$ cat src/rtl/uart_rx.sv
// UART receiver: 2-flop synchroniser, mid-bit sampling FSM, stop-bit check and
// a one-entry valid/ready output register with framing-error and overrun pulses.
module uart_rx #(
  parameter int DATA_WIDTH = 8,
  parameter int BAUD_RATE  = 115200,
  parameter int CLK_FREQ   = 100_000_000
) (
  input  logic                  clk,
  input  logic                  rst,
  input  logic                  rx_sig,
  output logic [DATA_WIDTH-1:0] data_to_xbar,
  output logic                  valid_to_xbar,
  input  logic                  ready_from_xbar,
  output logic                  frame_err,
  output logic                  overrun
);

  localparam int PULSE_WIDTH      = CLK_FREQ / BAUD_RATE;
  localparam int HALF_PULSE_WIDTH = PULSE_WIDTH / 2;
  localparam int CNT_W            = $clog2(PULSE_WIDTH) + 1;
  localparam int BIT_W            = (DATA_WIDTH > 1) ? $clog2(DATA_WIDTH) : 1;

  localparam logic [CNT_W-1:0] CNT_FULL = CNT_W'(PULSE_WIDTH - 1);
  localparam logic [CNT_W-1:0] CNT_HALF = CNT_W'(HALF_PULSE_WIDTH - 1);
  localparam logic [BIT_W-1:0] BIT_LAST = BIT_W'(DATA_WIDTH - 1);

  typedef enum logic [2:0] {
    S_IDLE  = 3'd0,
    S_START = 3'd1,
    S_DATA  = 3'd2,
    S_STOP  = 3'd3,
    S_BREAK = 3'd4
  } state_t;

  state_t                r_state;
  logic                  r_sync1;
  logic                  r_rx_s;
  logic [CNT_W-1:0]      r_clk_cnt;
  logic [BIT_W-1:0]      r_bit_cnt;
  logic [DATA_WIDTH-1:0] r_shift;
  logic [DATA_WIDTH-1:0] r_data;
  logic                  r_valid;
  logic                  r_frame_err;
  logic                  r_overrun;

  state_t                w_state_nxt;
  logic [CNT_W-1:0]      w_cnt_nxt;
  logic [BIT_W-1:0]      w_bit_nxt;
  logic [DATA_WIDTH-1:0] w_shift_nxt;
  logic [DATA_WIDTH-1:0] w_data_nxt;
  logic                  w_valid_nxt;
  logic                  w_ferr_nxt;
  logic                  w_ovr_nxt;
  logic                  w_deliver;
  logic                  w_cnt_zero;

  assign w_cnt_zero = (r_clk_cnt == '0);

  always_ff @(posedge clk) begin
    if (rst) begin
      r_sync1     <= 1'b1;
      r_rx_s      <= 1'b1;
      r_state     <= S_IDLE;
      r_clk_cnt   <= '0;
      r_bit_cnt   <= '0;
      r_shift     <= '0;
      r_data      <= '0;
      r_valid     <= 1'b0;
      r_frame_err <= 1'b0;
      r_overrun   <= 1'b0;
    end else begin
      r_sync1     <= rx_sig;
      r_rx_s      <= r_sync1;
      r_state     <= w_state_nxt;
      r_clk_cnt   <= w_cnt_nxt;
      r_bit_cnt   <= w_bit_nxt;
      r_shift     <= w_shift_nxt;
      r_data      <= w_data_nxt;
      r_valid     <= w_valid_nxt;
      r_frame_err <= w_ferr_nxt;
      r_overrun   <= w_ovr_nxt;
    end
  end

  // Bit-timing FSM: every sample is taken when the down-counter reaches zero.
  always_comb begin
    w_state_nxt = r_state;
    w_cnt_nxt   = r_clk_cnt;
    w_bit_nxt   = r_bit_cnt;
    w_shift_nxt = r_shift;
    w_deliver   = 1'b0;
    w_ferr_nxt  = 1'b0;
    case (r_state)
      S_IDLE: begin
        if (!r_rx_s) begin
          w_state_nxt = S_START;
          w_cnt_nxt   = CNT_HALF;
        end
      end
      S_START: begin
        if (!w_cnt_zero) begin
          w_cnt_nxt = r_clk_cnt - CNT_W'(1);
        end else if (r_rx_s) begin
          w_state_nxt = S_IDLE;
        end else begin
          w_state_nxt = S_DATA;
          w_bit_nxt   = '0;
          w_cnt_nxt   = CNT_FULL;
        end
      end
      S_DATA: begin
        if (!w_cnt_zero) begin
          w_cnt_nxt = r_clk_cnt - CNT_W'(1);
        end else begin
          w_shift_nxt[r_bit_cnt] = r_rx_s;
          w_cnt_nxt              = CNT_FULL;
          if (r_bit_cnt == BIT_LAST) begin
            w_state_nxt = S_STOP;
          end else begin
            w_bit_nxt = r_bit_cnt + BIT_W'(1);
          end
        end
      end
      S_STOP: begin
        if (!w_cnt_zero) begin
          w_cnt_nxt = r_clk_cnt - CNT_W'(1);
        end else if (r_rx_s) begin
          w_deliver   = 1'b1;
          w_state_nxt = S_IDLE;
        end else begin
          w_ferr_nxt  = 1'b1;
          w_state_nxt = S_BREAK;
        end
      end
      S_BREAK: begin
        // A held-low line must return high before a new start is accepted.
        if (r_rx_s) begin
          w_state_nxt = S_IDLE;
        end
      end
      default: begin
        w_state_nxt = S_IDLE;
      end
    endcase
  end

  always_comb begin
    w_data_nxt  = r_data;
    w_valid_nxt = r_valid;
    w_ovr_nxt   = 1'b0;
    if (w_deliver) begin
      if (!r_valid || ready_from_xbar) begin
        w_data_nxt  = r_shift;
        w_valid_nxt = 1'b1;
      end else begin
        w_ovr_nxt = 1'b1;
      end
    end else if (r_valid && ready_from_xbar) begin
      w_valid_nxt = 1'b0;
    end
  end

  assign data_to_xbar  = r_data;
  assign valid_to_xbar = r_valid;
  assign frame_err     = r_frame_err;
  assign overrun       = r_overrun;

endmodule
$ cat config.mk
export PLATFORM = asap7
export DESIGN_NAME = uart_rx
export DESIGN_NICKNAME = d
export VERILOG_FILES = /design/src/rtl/uart_rx.sv
export SDC_FILE = /design/constraint.sdc
export NUM_CORES = 1
export LEC_CHECK = 0
export ABC_AREA = 1
export ABC_CLOCK_PERIOD_IN_PS = 730
export BUFFER_PORTS_ARGS = -buffer_cell BUFx4_ASAP7_75t_R
export CORE_UTILIZATION = 64
export CORNER = TC
export DETAILED_ROUTE_END_ITERATION = 16
export PLACE_DENSITY = 0.85
export SLEW_MARGIN = 20
export SYNTH_ARGS = -nofsm -noshare
export SYNTH_HDL_FRONTEND = slang
export SYNTH_SLANG_ARGS = --single-unit
$ cat constraint.sdc
# times in ps, capacitances in fF
create_clock -name clk -period 730 [get_ports clk]
set_input_delay 109.5 -clock clk [delete_from_list [all_inputs] [get_ports clk]]
set_output_delay 109.5 -clock clk [all_outputs]
set_load 10 [all_outputs]
---- Word-level counts from Yosys, hierarchy flattened ----
Cells that the tools add are included.
storage, ports and cells
  register bits ........................... 38
  latch bits .............................. 0
  memory bits (writable) .................. 0
  ROM bits ................................ 0
  bits of input ports ..................... 4
  output and inout bits ................... 11
  word-level logic and storage cells ...... 81
  memories kept ........................... 0
operators by class
  add/subtract/negate cells ............... 2
  multipliers ............................. 0
  div/mod/pow operators ................... 0
  $lt $le $gt $ge ......................... 2
  eq/ne operators ......................... 16
  shift operators ......................... 0
  muxes and demuxes ....................... 31
  bitwise logic cells ..................... 3
  reduce and logical (&&, ||, !) cells .... 17
operators with widths
  operator                                                                             count
  11-bit 2-to-1 mux                                                                    5
  11-bit one-hot mux with 4 select lines                                               1
  3-bit 2-to-1 mux                                                                     11
  2-bit != test, second input constant                                                 9
  3-bit one-hot mux with 5 select lines                                                1
  11-bit zero test                                                                     1
  11-bit by 1-bit subtractor with 11-bit output, second input constant                 1
  1-bit 2-to-1 mux                                                                     9
  8-bit bitwise mux                                                                    1
  3-bit by 2-bit equality test with 1-bit output, second input constant                2
  3-bit equality test, second input constant                                           2
  3-bit one-hot mux with 2 select lines                                                1
  2-bit AND reduction                                                                  3
  6-bit AND reduction                                                                  1
  5-bit AND reduction                                                                  1
  3-bit by 4-bit < comparator with 1-bit output, second input constant                 1
  4-bit AND reduction                                                                  1
  2-bit nonzero test                                                                   2
  4-bit nonzero test                                                                   1
  3-bit by 1-bit adder with 3-bit output, second input constant                        1
  1-bit demux with 3-bit select                                                        1
  3-bit by 1-bit equality test with 1-bit output, second input constant                1
  3-bit by 1-bit greater-or-equal comparator with 1-bit output, second input constant  1
  3-bit zero test                                                                      1
  9 further kinds                                                                      12

---- Depth between registers and ports, before layout ----
Gate-level depths: netlist of run 1.
  depth in word-level cells ............... 5
  mapped depth ............................ 8
  mapped depth without buffers ............ 8

---- Worst setup path after synthesis of run 1 ----
No wires, ideal clock.
  path type ............................... register -> register
  from .................................... register r_clk_cnt[2]
  to ...................................... register r_clk_cnt[9]
  library setup time ...................... 21.2 ps
  arrival ................................. 246.6 ps
  required time ........................... 708.8 ps
  setup slack ............................. 462.2 ps
  stages on the path, launching flop included .. 9
  path buffers ............................ 1
  clock period less this slack ............ 267.8 ps
  cell sequence ........................... DFFHQNx1 NAND2x1 NOR2x2 NAND2x2 NOR2x2 BUFx6f AOI21x1 OAI21x1 AOI21x1
on the way
  word-level cells in the longest chain between the ends .. 3
  elaborated cells between the ends (all ways) .. 9
  those cells by class .................... add/sub: 1; eq/ne: 2; mux: 4; reduce/logical: 2
RTL lines
  element                                                                                   line  text
  start, declared                                                                           38    logic [CNT_W-1:0] r_clk_cnt;
  start signal, assigned                                                                    75    r_clk_cnt <= w_cnt_nxt;
  11-bit by 1-bit subtractor with 11-bit output / 11-bit zero test (equally long branches)  n/a
  11-bit 2-to-1 mux (tied with other cells)                                                 125   if (!w_cnt_zero) begin
  11-bit one-hot mux with 4 select lines / 4-bit AND reduction (equally long branches)      n/a
Several ways; a longest one is shown, not always the timed one. The select of a mux whose other input is x is not followed.
A chain may end at the register's enable or synchronous reset.

---- Final worst setup path of run 1 ----
  from .................................... register r_clk_cnt[0]
  to ...................................... register r_clk_cnt[6]
Same word-level chain as after synthesis.

==> results of run 1 <==
## layout by cell type, fill, tap and decap left out, drive strengths merged, types with 2 or more instances in the layout
cell type | netlist | final
INV | 46 | 46
AOI21 | 25 | 25
OR2 | 5 | 5
DFFHQN | 38 | 38
AND3 | 8 | 8
XOR2 | 4 | 4
OA21 | 7 | 7
NAND2 | 24 | 24
OR4 | 3 | 3
BUF | 11 | 22
OAI21 | 23 | 23
AO21 | 5 | 5
NAND3 | 9 | 9
AND2 | 16 | 16
NOR3 | 2 | 2
NOR2 | 28 | 28
OR3 | 4 | 4
## power breakdown
part,internal [mW],switching (mW)
logic,0.0595,0.101
clock network,0.0165,0.0198
registers,0.0794,0.0128
## path summary, 6_finish.rpt
check	depth (start not counted)	endpoint	slack (ps)	startpoint
worst min register to register	1	r_rx_s$_SDFF_PP1_	47	r_sync1$_SDFF_PP1_
worst max register to register	8	r_clk_cnt[6]$_SDFFE_PP0P_	378	r_clk_cnt[0]$_SDFFE_PP0P_
worst max-delay path	8	r_clk_cnt[6]$_SDFFE_PP0P_	378	r_clk_cnt[0]$_SDFFE_PP0P_
worst min-delay path	1	r_rx_s$_SDFF_PP1_	47	r_sync1$_SDFF_PP1_
## cell type report
class / instances / area (um2)
Fill cell: 265 / 12.8
Timing Repair Buffer: 14 / 1.43
Sequential cell: 38 / 11.1
Clock buffer: 8 / 0.758
Tap cell: 50 / 1.46
Inverter: 46 / 2.04
Multi-Input combinational cell: 166 / 17.8
## logic make-up (layout without fill, tap and decap cells)
kind of cell,count (synthesis),count (layout),synth area share
AND/OR/NAND/NOR,99,99,0.312
buffers and inverters,57,68,0.0959
flip-flops,38,38,0.347
XOR/XNOR,4,4,0.0201
AO/OA/AOI/OAI,63,63,0.225
## Yosys cell counts
library cell / n
INVx1: 44
DFFHQNx1: 38
NOR2x1: 26
AOI21x1: 25
OAI21x1: 23
NAND2x1: 20
AND2x2: 16
NAND3x1: 9
AND3x1: 8
OA21x2: 7
BUFx2: 6
AO21x1: 5
NAND2x2: 4
XOR2x2: 4
OR2x2: 3
OR3x1: 3
BUFx3: 2
BUFx6f: 2
INVx2: 2
NOR2x2: 2
NOR3x1: 2
OR2x4: 2
OR4x1: 2
AOI211x1: 1
AOI22x1: 1
BUFx4f: 1
OA211x2: 1
OR3x2: 1
OR4x2: 1
## stage by stage
stage	area (um2)	total power [mW]	hold slack [ps]	util	cells
floorplan	31.9	0.256	45.7	-	261
global placement	33.8	0.255	45.9	0.713	314
detailed placement	33.8	0.257	48.9	0.713	314
CTS	34.5	0.291	47.7	0.729	322
global route	34.5	0.300	49.5	0.729	322
finish	34.5	0.290	47.0	0.729	322
## per-layer routing
metal,wire [um],share of wire
M3,200,0.47
M6,0,0
M7,0,0
M2,182,0.43
M5,9,0.021
M4,33,0.077
## flip-flops by register name, indices dropped and copies added (netlist names)
| name | cells |
|---|---|
| r_sync1 | 1 |
| r_shift | 8 |
| r_state | 3 |
| valid_to_xbar | 1 |
| overrun | 1 |
| frame_err | 1 |
| r_clk_cnt | 11 |
| r_bit_cnt | 3 |
| r_rx_s | 1 |
| data_to_xbar | 8 |
## critical path, delay by kind of cell, from the launching register on
family                 cells  cell delay (ps)
AOI/OAI and AO/OA          2               81
and+or+nand+nor            5              148
buffers and inverters      1               40
DFF                        1               76
==> results.cfg, run 1 <==
[run]
max_cap_viol_count = 0

[clock_tree]
postCtsSetupRepairBufs = 0
post_cts_resized = 0
root_buffer = BUFx2
cts.sinks = 38
clock_latency_ps = 53
path_clk_slew_ps = 33
cts_max_path_buffers = 2
cts_tree = built
cts_buffers = 5
h-tree-depth = 2
cts_hold_buf = 0

[run_status]
run_status = complete, no violations

[detailed_routing]
drc_errors = 0
routed_wl_um = 426
ant_nets = 0
firstDrtPassIters = 2
drt_iter0_drc = 20
vias = 1953
wire_per_inst_um = 1.32
viasPerCell = 6.07

[synth]
synth-seq-area-share = 0.347
yosysWarnings = 1
ys_ff_latch = 38
synth_area_leaders = DFFHQNx1 35%, AOI21x1 9.1%, OAI21x1 8.4%
syn_inst = 261
synth_nets = 265
synth_top_area_cell = DFFHQNx1
netlist-cell-type-count = 29
syn_avg_cell_area_um2 = 0.122
synth_top_area_share = 0.347
netlist_area_um2 = 31.9

[setup_path]
required_ps = 781
slowest_delay_ps = 76
cp_max_fo = 13
slowest_stage = DFFHQNx1
worstPathCellList = NAND2x2 > NOR2x2 > NAND2x2 > NOR2x2 > AOI21x1 > INVx1 > NAND2x1 > AOI21x1
crit_path_end_kind = register
worstSetupStartpointType = register
cp.arrival_ps = 403
path_class = reg -> reg

[sta]
slew_violations = 0
fin_ws_ps = 378
period_minus_slack_ps = 352
maxSlewHeadroom = 0.318
final.setup.tns_ps = 0
fmax_mhz = 2840
final-hold-violation-count = 0
post-route-period-util = 0.482
setup_viol = 0
max_slew.worst_pin.slew_ps = 218
rsz0062_at_grt = no
skew_ps = 4.99

[die]
num_io_pins = 15
die_w_um = 9.06
fp-row-count = 25
fp.coreArea_um2 = 47.4
die_y_um = 9.06
die_area_um2 = 82.1
start_util = 0.674

[placed_design]
preCtsSetupSlack_ps = 383
hpwlAfterDp_um = 328
place_congestion = 0.539
port_buffers = 14

[layout]
layout-drive-gt1-share = 0.239
nNetsFinal = 275
area_growth_pct = 8.22
diodes = 0

[hold_path]
min_path_type = reg -> reg

[power_and_ir_drop]
leakagePower_nw = 29.9
power.density_nw_per_um2 = 8380
ir_worst_vdd_uv = 2410

[grt]
grt_use_total = 0.0726
grt_max_degree = 21
grt_pass1_vias = 1801
use_m2 = 0.166
grt.busiest_layer = M2
grt_overflow_total = 0
grt_pass1_wl_um = 746
grtUsagem3 = 0.136
gr-usage-m4 = 0.0279
No activity file was read; power rests on OpenSTA's default activity.
==> run 2: changes to the inputs <==
--- a/config.mk
+++ b/config.mk
@@ -6,12 +6,12 @@
 export NUM_CORES = 1
 export LEC_CHECK = 0
 export ABC_AREA = 1
-export ABC_CLOCK_PERIOD_IN_PS = 730
+export ABC_CLOCK_PERIOD_IN_PS = 340
 export BUFFER_PORTS_ARGS = -buffer_cell BUFx4_ASAP7_75t_R
-export CORE_UTILIZATION = 64
+export CORE_UTILIZATION = 60
 export CORNER = TC
 export DETAILED_ROUTE_END_ITERATION = 16
-export PLACE_DENSITY = 0.85
+export PLACE_DENSITY = 0.81
 export SLEW_MARGIN = 20
 export SYNTH_ARGS = -nofsm -noshare
 export SYNTH_HDL_FRONTEND = slang
==> constraint.sdc (replaced) <==
# times in ps, capacitances in fF
create_clock -name clk -period 340 [get_ports clk]
set_input_delay 51 -clock clk [delete_from_list [all_inputs] [get_ports clk]]
set_output_delay 51 -clock clk [all_outputs]
set_load 10 [all_outputs]
==> run 2 against run 1 <==
  * Sequential power grew 110%
  * Critical path depth is the same
  * Fmax grew 17%
  * Flip-flop and latch count is the same
  * Worst setup slack lost 340 ps
  * Global-route usage shrank 0.39 points
  * First-iteration DRC count grew 45%
  * Register-to-register slack lost 340 ps
  * Core utilization shrank 4.2 points
  * Critical endpoint is now r_clk_cnt[9]$_SDFFE_PP0P_
==> results.cfg, run 2 (same netlist as run 1, synthesis figures left out) <==
[layout]
largest_reg_flops = 11
final_util = 0.687
final_common_cell = INVx1
diodes = 0
nNetsFinal = 280
layout-drive-gt1-share = 0.253
nFillCells = 285
layout_common_cells = 44 x INVx1, 38 x DFFHQNx1, 26 x NOR2x1, 25 x AOI21x1, 23 x OAI21x1
regMostFlops = r_clk_cnt
area_growth_pct = 9.36

[power_and_ir_drop]
p_clk_frac = 0.107
ir_worst_vdd_uv = 4740
power.density_nw_per_um2 = 18100
power_frac_seq = 0.314
power.internal_uw = 335
total_power_uw = 631
leakagePower_nw = 30.3
pwr-share-comb = 0.579
p_sw_uw = 296
switching_share = 0.470

[setup_path]
path_buf_inv = 1
slowest_delay_ps = 76
worstPathCellList = NAND2x1 > NOR2x2 > NAND2x2 > NOR2x2 > BUFx3 > AOI21x1 > OAI21x1 > AOI21x1
cp_max_fo = 11
path_class = reg -> reg
cp.arrival_ps = 339
slowest_stage = DFFHQNx1
worstSetupStartpointType = register
required_ps = 379
cpLargestDelayFamily = simple AND/OR/NAND/NOR gates
crit_path_end_kind = register

[sta]
setup_viol = 0
skew_ps = 4.87
final-hold-violation-count = 0
slew_violations = 0
period_minus_slack_ps = 300
max_slew.worst_pin.slew_ps = 95.9
fin_ws_ps = 40.5
final.setup.tns_ps = 0
post-route-period-util = 0.881
maxSlewHeadroom = 0.700
fmax_mhz = 3340
rsz0062_at_grt = no

[placed_design]
hpwlAfterDp_um = 342
place_congestion = 0.535
port_buffers = 14
preCtsSetupSlack_ps = 47.9

[clock_tree]
path_clk_slew_ps = 36
cts_max_path_buffers = 2
post_cts_resized = 0
root_buffer = BUFx2
cts_hold_buf = 0
cts_buffers = 5
cts.sinks = 38
cts_tree = built
h-tree-depth = 2
postCtsSetupRepairBufs = 0
clock_latency_ps = 54

[grt]
grt_use_total = 0.0687
grt_overflow_total = 0
grt_pass1_wl_um = 782
grt_max_degree = 18
grt_pass1_vias = 1878

[die]
fp.coreArea_um2 = 50.8
die_area_um2 = 86.4
num_io_pins = 15
fp-row-count = 26
die_y_um = 9.29
die_w_um = 9.29
start_util = 0.628

[detailed_routing]
viasPerCell = 6.06
firstDrtPassIters = 2
drt-m2-wl_um = 184
wl_m4_um = 29
drc_errors = 0
vias = 1995
drt_iter0_drc = 29
routed_wl_um = 434
ant_nets = 0
wire_per_inst_um = 1.32
route.m3.wl_um = 211

[hold_path]
min_path_type = in -> reg

[run_status]
run_status = complete, no violations

[run]
max_cap_viol_count = 0
run 2: cell count changes in the layout (fill, tap and decap cells not counted):
cell	change
INVx3	+2
BUFx2	-1
BUFx10	-1
BUFx3	+5
run 2: final timing paths:
kind              depth (start not counted)                      start                   endpoint  slack, ps
setup / recovery                          8  r_clk_cnt[2]$_SDFFE_PP0P_  r_clk_cnt[9]$_SDFFE_PP0P_         40
hold / removal                            2                     rx_sig         r_sync1$_SDFF_PP1_         21
setup reg to reg                          8  r_clk_cnt[2]$_SDFFE_PP0P_  r_clk_cnt[9]$_SDFFE_PP0P_         40
hold reg to reg                           1         r_sync1$_SDFF_PP1_          r_rx_s$_SDFF_PP1_         45
run 2: power groups by stage:
stage,Sequential (mW),Combinational (mW),Clock [mW]
floorplan,0.200,0.349,0
global placement,0.204,0.361,0
detailed placement,0.205,0.365,0
CTS,0.198,0.365,0.0691
global route,0.200,0.383,0.0729
finish,0.198,0.365,0.0677
run 2: per-layer routing:
| layer | vias up | share of wire | track usage |
|---|---|---|---|
| M4 | 11 | 0.067 | 0.0230 |
| M2 | 1066 | 0.42 | 0.155 |
| M1 | 850 | - | - |
| M6 | 0 | 0 | 0 |
| M3 | 68 | 0.49 | 0.133 |
| M5 | 0 | 0.021 | 0.0230 |
| M7 | - | 0 | 0 |
run 2: worst register-to-register path, stage delays in order (launching register included):
cell	delay [ps]
DFFHQNx1	76
NAND2x1	35
NOR2x2	30
NAND2x2	32
NOR2x2	16
BUFx3	32
AOI21x1	31
OAI21x1	20
AOI21x1	13
run 2: through the flow:
stage / instance area (um2) / instances / hold WS (ps)
floorplan: 31.9 / 261 / 45.7
global placement: 34.3 / 321 / 46.0
detailed placement: 34.3 / 321 / 46.3
CTS: 34.9 / 329 / 20.1
global route: 34.9 / 329 / 17.1
finish: 34.9 / 329 / 21.5
run 2: final cells by class:
| class | instances | area (um2) | share of cell area |
|---|---|---|---|
| clock buffer | 6 | 0.481 | 0.0138 |
| tap | 52 | 1.52 | 0.0434 |
| multi-input combinational | 166 | 17.8 | 0.509 |
| timing repair buffer | 19 | 1.87 | 0.0535 |
| clock inverter | 2 | 0.146 | 0.00418 |
| inverter | 46 | 2.04 | 0.0585 |
| sequential | 38 | 11.1 | 0.317 |
==> run 3: changes to the inputs <==
--- a/config.mk
+++ b/config.mk
@@ -8,6 +8,7 @@
 export ABC_AREA = 1
 export ABC_CLOCK_PERIOD_IN_PS = 340
 export BUFFER_PORTS_ARGS = -buffer_cell BUFx4_ASAP7_75t_R
+export CORE_ASPECT_RATIO = 2
 export CORE_UTILIZATION = 60
 export CORNER = TC
 export DETAILED_ROUTE_END_ITERATION = 16
==> run 3 against run 2 <==
  * Count of clock-buffer cells in the layout up 1
  * Critical path type unchanged
  * Sequential share of layout area down 0.85 points
  * Global-route usage up 0.82 points
  * Power up 3.6%
  * Final cell count up 7.0%
  * Sequential power about the same
  * Clock power up 21%
  * Clock skew up 0.54 ps
  * Register-to-register slack worse by 2 ps
==> results.cfg, run 3 (same netlist as run 1, synthesis figures left out) <==
[grt]
grt_use_total = 0.0769
grt_pass1_wl_um = 861
grt_max_degree = 18
grt_pass1_vias = 2052
grt_overflow_total = 0

[run]
max_cap_viol_count = 0

[clock_tree]
cts.sinks = 38
cts_buffers = 5
cts_tree = built
h-tree-depth = 2
clock_latency_ps = 54
post_cts_resized = 0
path_clk_slew_ps = 32
cts_hold_buf = 0
cts_max_path_buffers = 2
postCtsSetupRepairBufs = 0
root_buffer = BUFx2

[detailed_routing]
firstDrtPassIters = 3
drt-m2-wl_um = 138
viasPerCell = 5.51
routed_wl_um = 477
drt_iter0_drc = 25
wl_m4_um = 21
drc_errors = 0
ant_nets = 0
wire_per_inst_um = 1.36
vias = 1939
route.m3.wl_um = 301

[placed_design]
port_buffers = 14
preCtsSetupSlack_ps = 40.7
place_congestion = 0.517
placed_area_um2 = 35.1
hpwlAfterDp_um = 395

[layout]
diodes = 0
final_common_cell = INVx1
ff_latch_area_um2 = 11.1
layout-drive-gt1-share = 0.255
layout_common_cells = 44 x INVx1, 38 x DFFHQNx1, 26 x NOR2x1, 25 x AOI21x1, 23 x OAI21x1
largest_reg_flops = 11
nNetsFinal = 282
multi_input_area_um2 = 17.8
area_growth_pct = 12.4
nFillCells = 291
finalInstanceArea_um2 = 35.9
regMostFlops = r_clk_cnt

[sta]
post-route-period-util = 0.887
fin_ws_ps = 38.5
slew_violations = 0
rsz0062_at_grt = no
period_minus_slack_ps = 301
skew_ps = 5.42
final-hold-violation-count = 0
max_slew.worst_pin.slew_ps = 69.7
final.setup.tns_ps = 0
fmax_mhz = 3320
fin_hold_ws_ps = 22.9
setup_viol = 0
maxSlewHeadroom = 0.782

[hold_path]
min_path_type = in -> reg

[power_and_ir_drop]
leakagePower_nw = 30.9
power.density_nw_per_um2 = 18200
ir_worst_vdd_uv = 7280

[die]
fp-row-count = 37
num_io_pins = 15
fp.coreArea_um2 = 51.2
die_w_um = 7.16
start_util = 0.623
die_y_um = 12.3
die_area_um2 = 88.1

[setup_path]
cp_max_fo = 7
path_class = reg -> reg
cp.arrival_ps = 355
crit_path_start = r_clk_cnt[0]$_SDFFE_PP0P_
reg2reg_slack_ps = 39
crit_end = r_clk_cnt[1]$_SDFFE_PP0P_
r2r_end = r_clk_cnt[1]$_SDFFE_PP0P_
rr_startpoint = r_clk_cnt[0]$_SDFFE_PP0P_
required_ps = 393
reg2reg_depth = 8
worstSetupStartpointType = register
crit_path_end_kind = register

[run_status]
run_status = complete, no violations
run 3: changes by cell type in the layout (fill, tap and decap cells not counted):
| cell | change |
|---|---|
| BUFx10 | +2 |
| BUFx3 | +2 |
| INVx3 | -2 |
| BUFx4f | -1 |
run 3: how the worst min path moves through the flow:
stage	slack (ps)	cells past startpoint	start	to
after global routing	17	2	rx_sig	r_sync1$_SDFF_PP1_
final	23	2	rx_sig	r_sync1$_SDFF_PP1_
after global placement	46	1	r_sync1$_SDFF_PP1_	r_rx_s$_SDFF_PP1_
after detailed placement	46	1	r_sync1$_SDFF_PP1_	r_rx_s$_SDFF_PP1_
after floorplan	46	1	r_sync1$_SDFF_PP1_	r_rx_s$_SDFF_PP1_
after CTS	21	2	rx_sig	r_sync1$_SDFF_PP1_
run 3: critical path, stage by stage (launching register included):
cell and delay (ps):
DFFHQNx1 76, NAND2x2 31, NOR2x2 30, NAND2x2 31
NOR2x2 16, AOI21x1 37, BUFx3 39, OR2x4 30
AOI21x1 9
run 3: per-layer routing:
layer	global-route usage	up-vias	share of wire
M1	-	853	-
M2	0.115	1032	0.29
M3	0.195	41	0.63
M4	0.0239	13	0.044
M5	0.0308	0	0.034
M6	0	0	0
M7	0	-	0
run 3: layout make-up:
type | instances | share of cell area
sequential | 38 | 0.309
clock buffer | 7 | 0.0215
multi-input combinational | 166 | 0.496
inverter | 46 | 0.0569
tap | 74 | 0.0602
timing repair buffer | 21 | 0.0569
run 3: power breakdown:
part | internal, mW | leakage (nW) | total [mW] | switching (mW)
Clock | 0.0395 | 0.955 | 0.0818 | 0.0423
Sequential | 0.171 | 8.39 | 0.197 | 0.0262
Combinational | 0.146 | 21.6 | 0.375 | 0.229
run 3: stage by stage:
step	utilization	total power [mW]	std cells
after floorplan	-	0.549	261
after global routing	0.700	0.680	352
after global placement	0.685	0.576	345
after detailed placement	0.685	0.579	345
after CTS	0.700	0.657	352
final	0.700	0.654	352
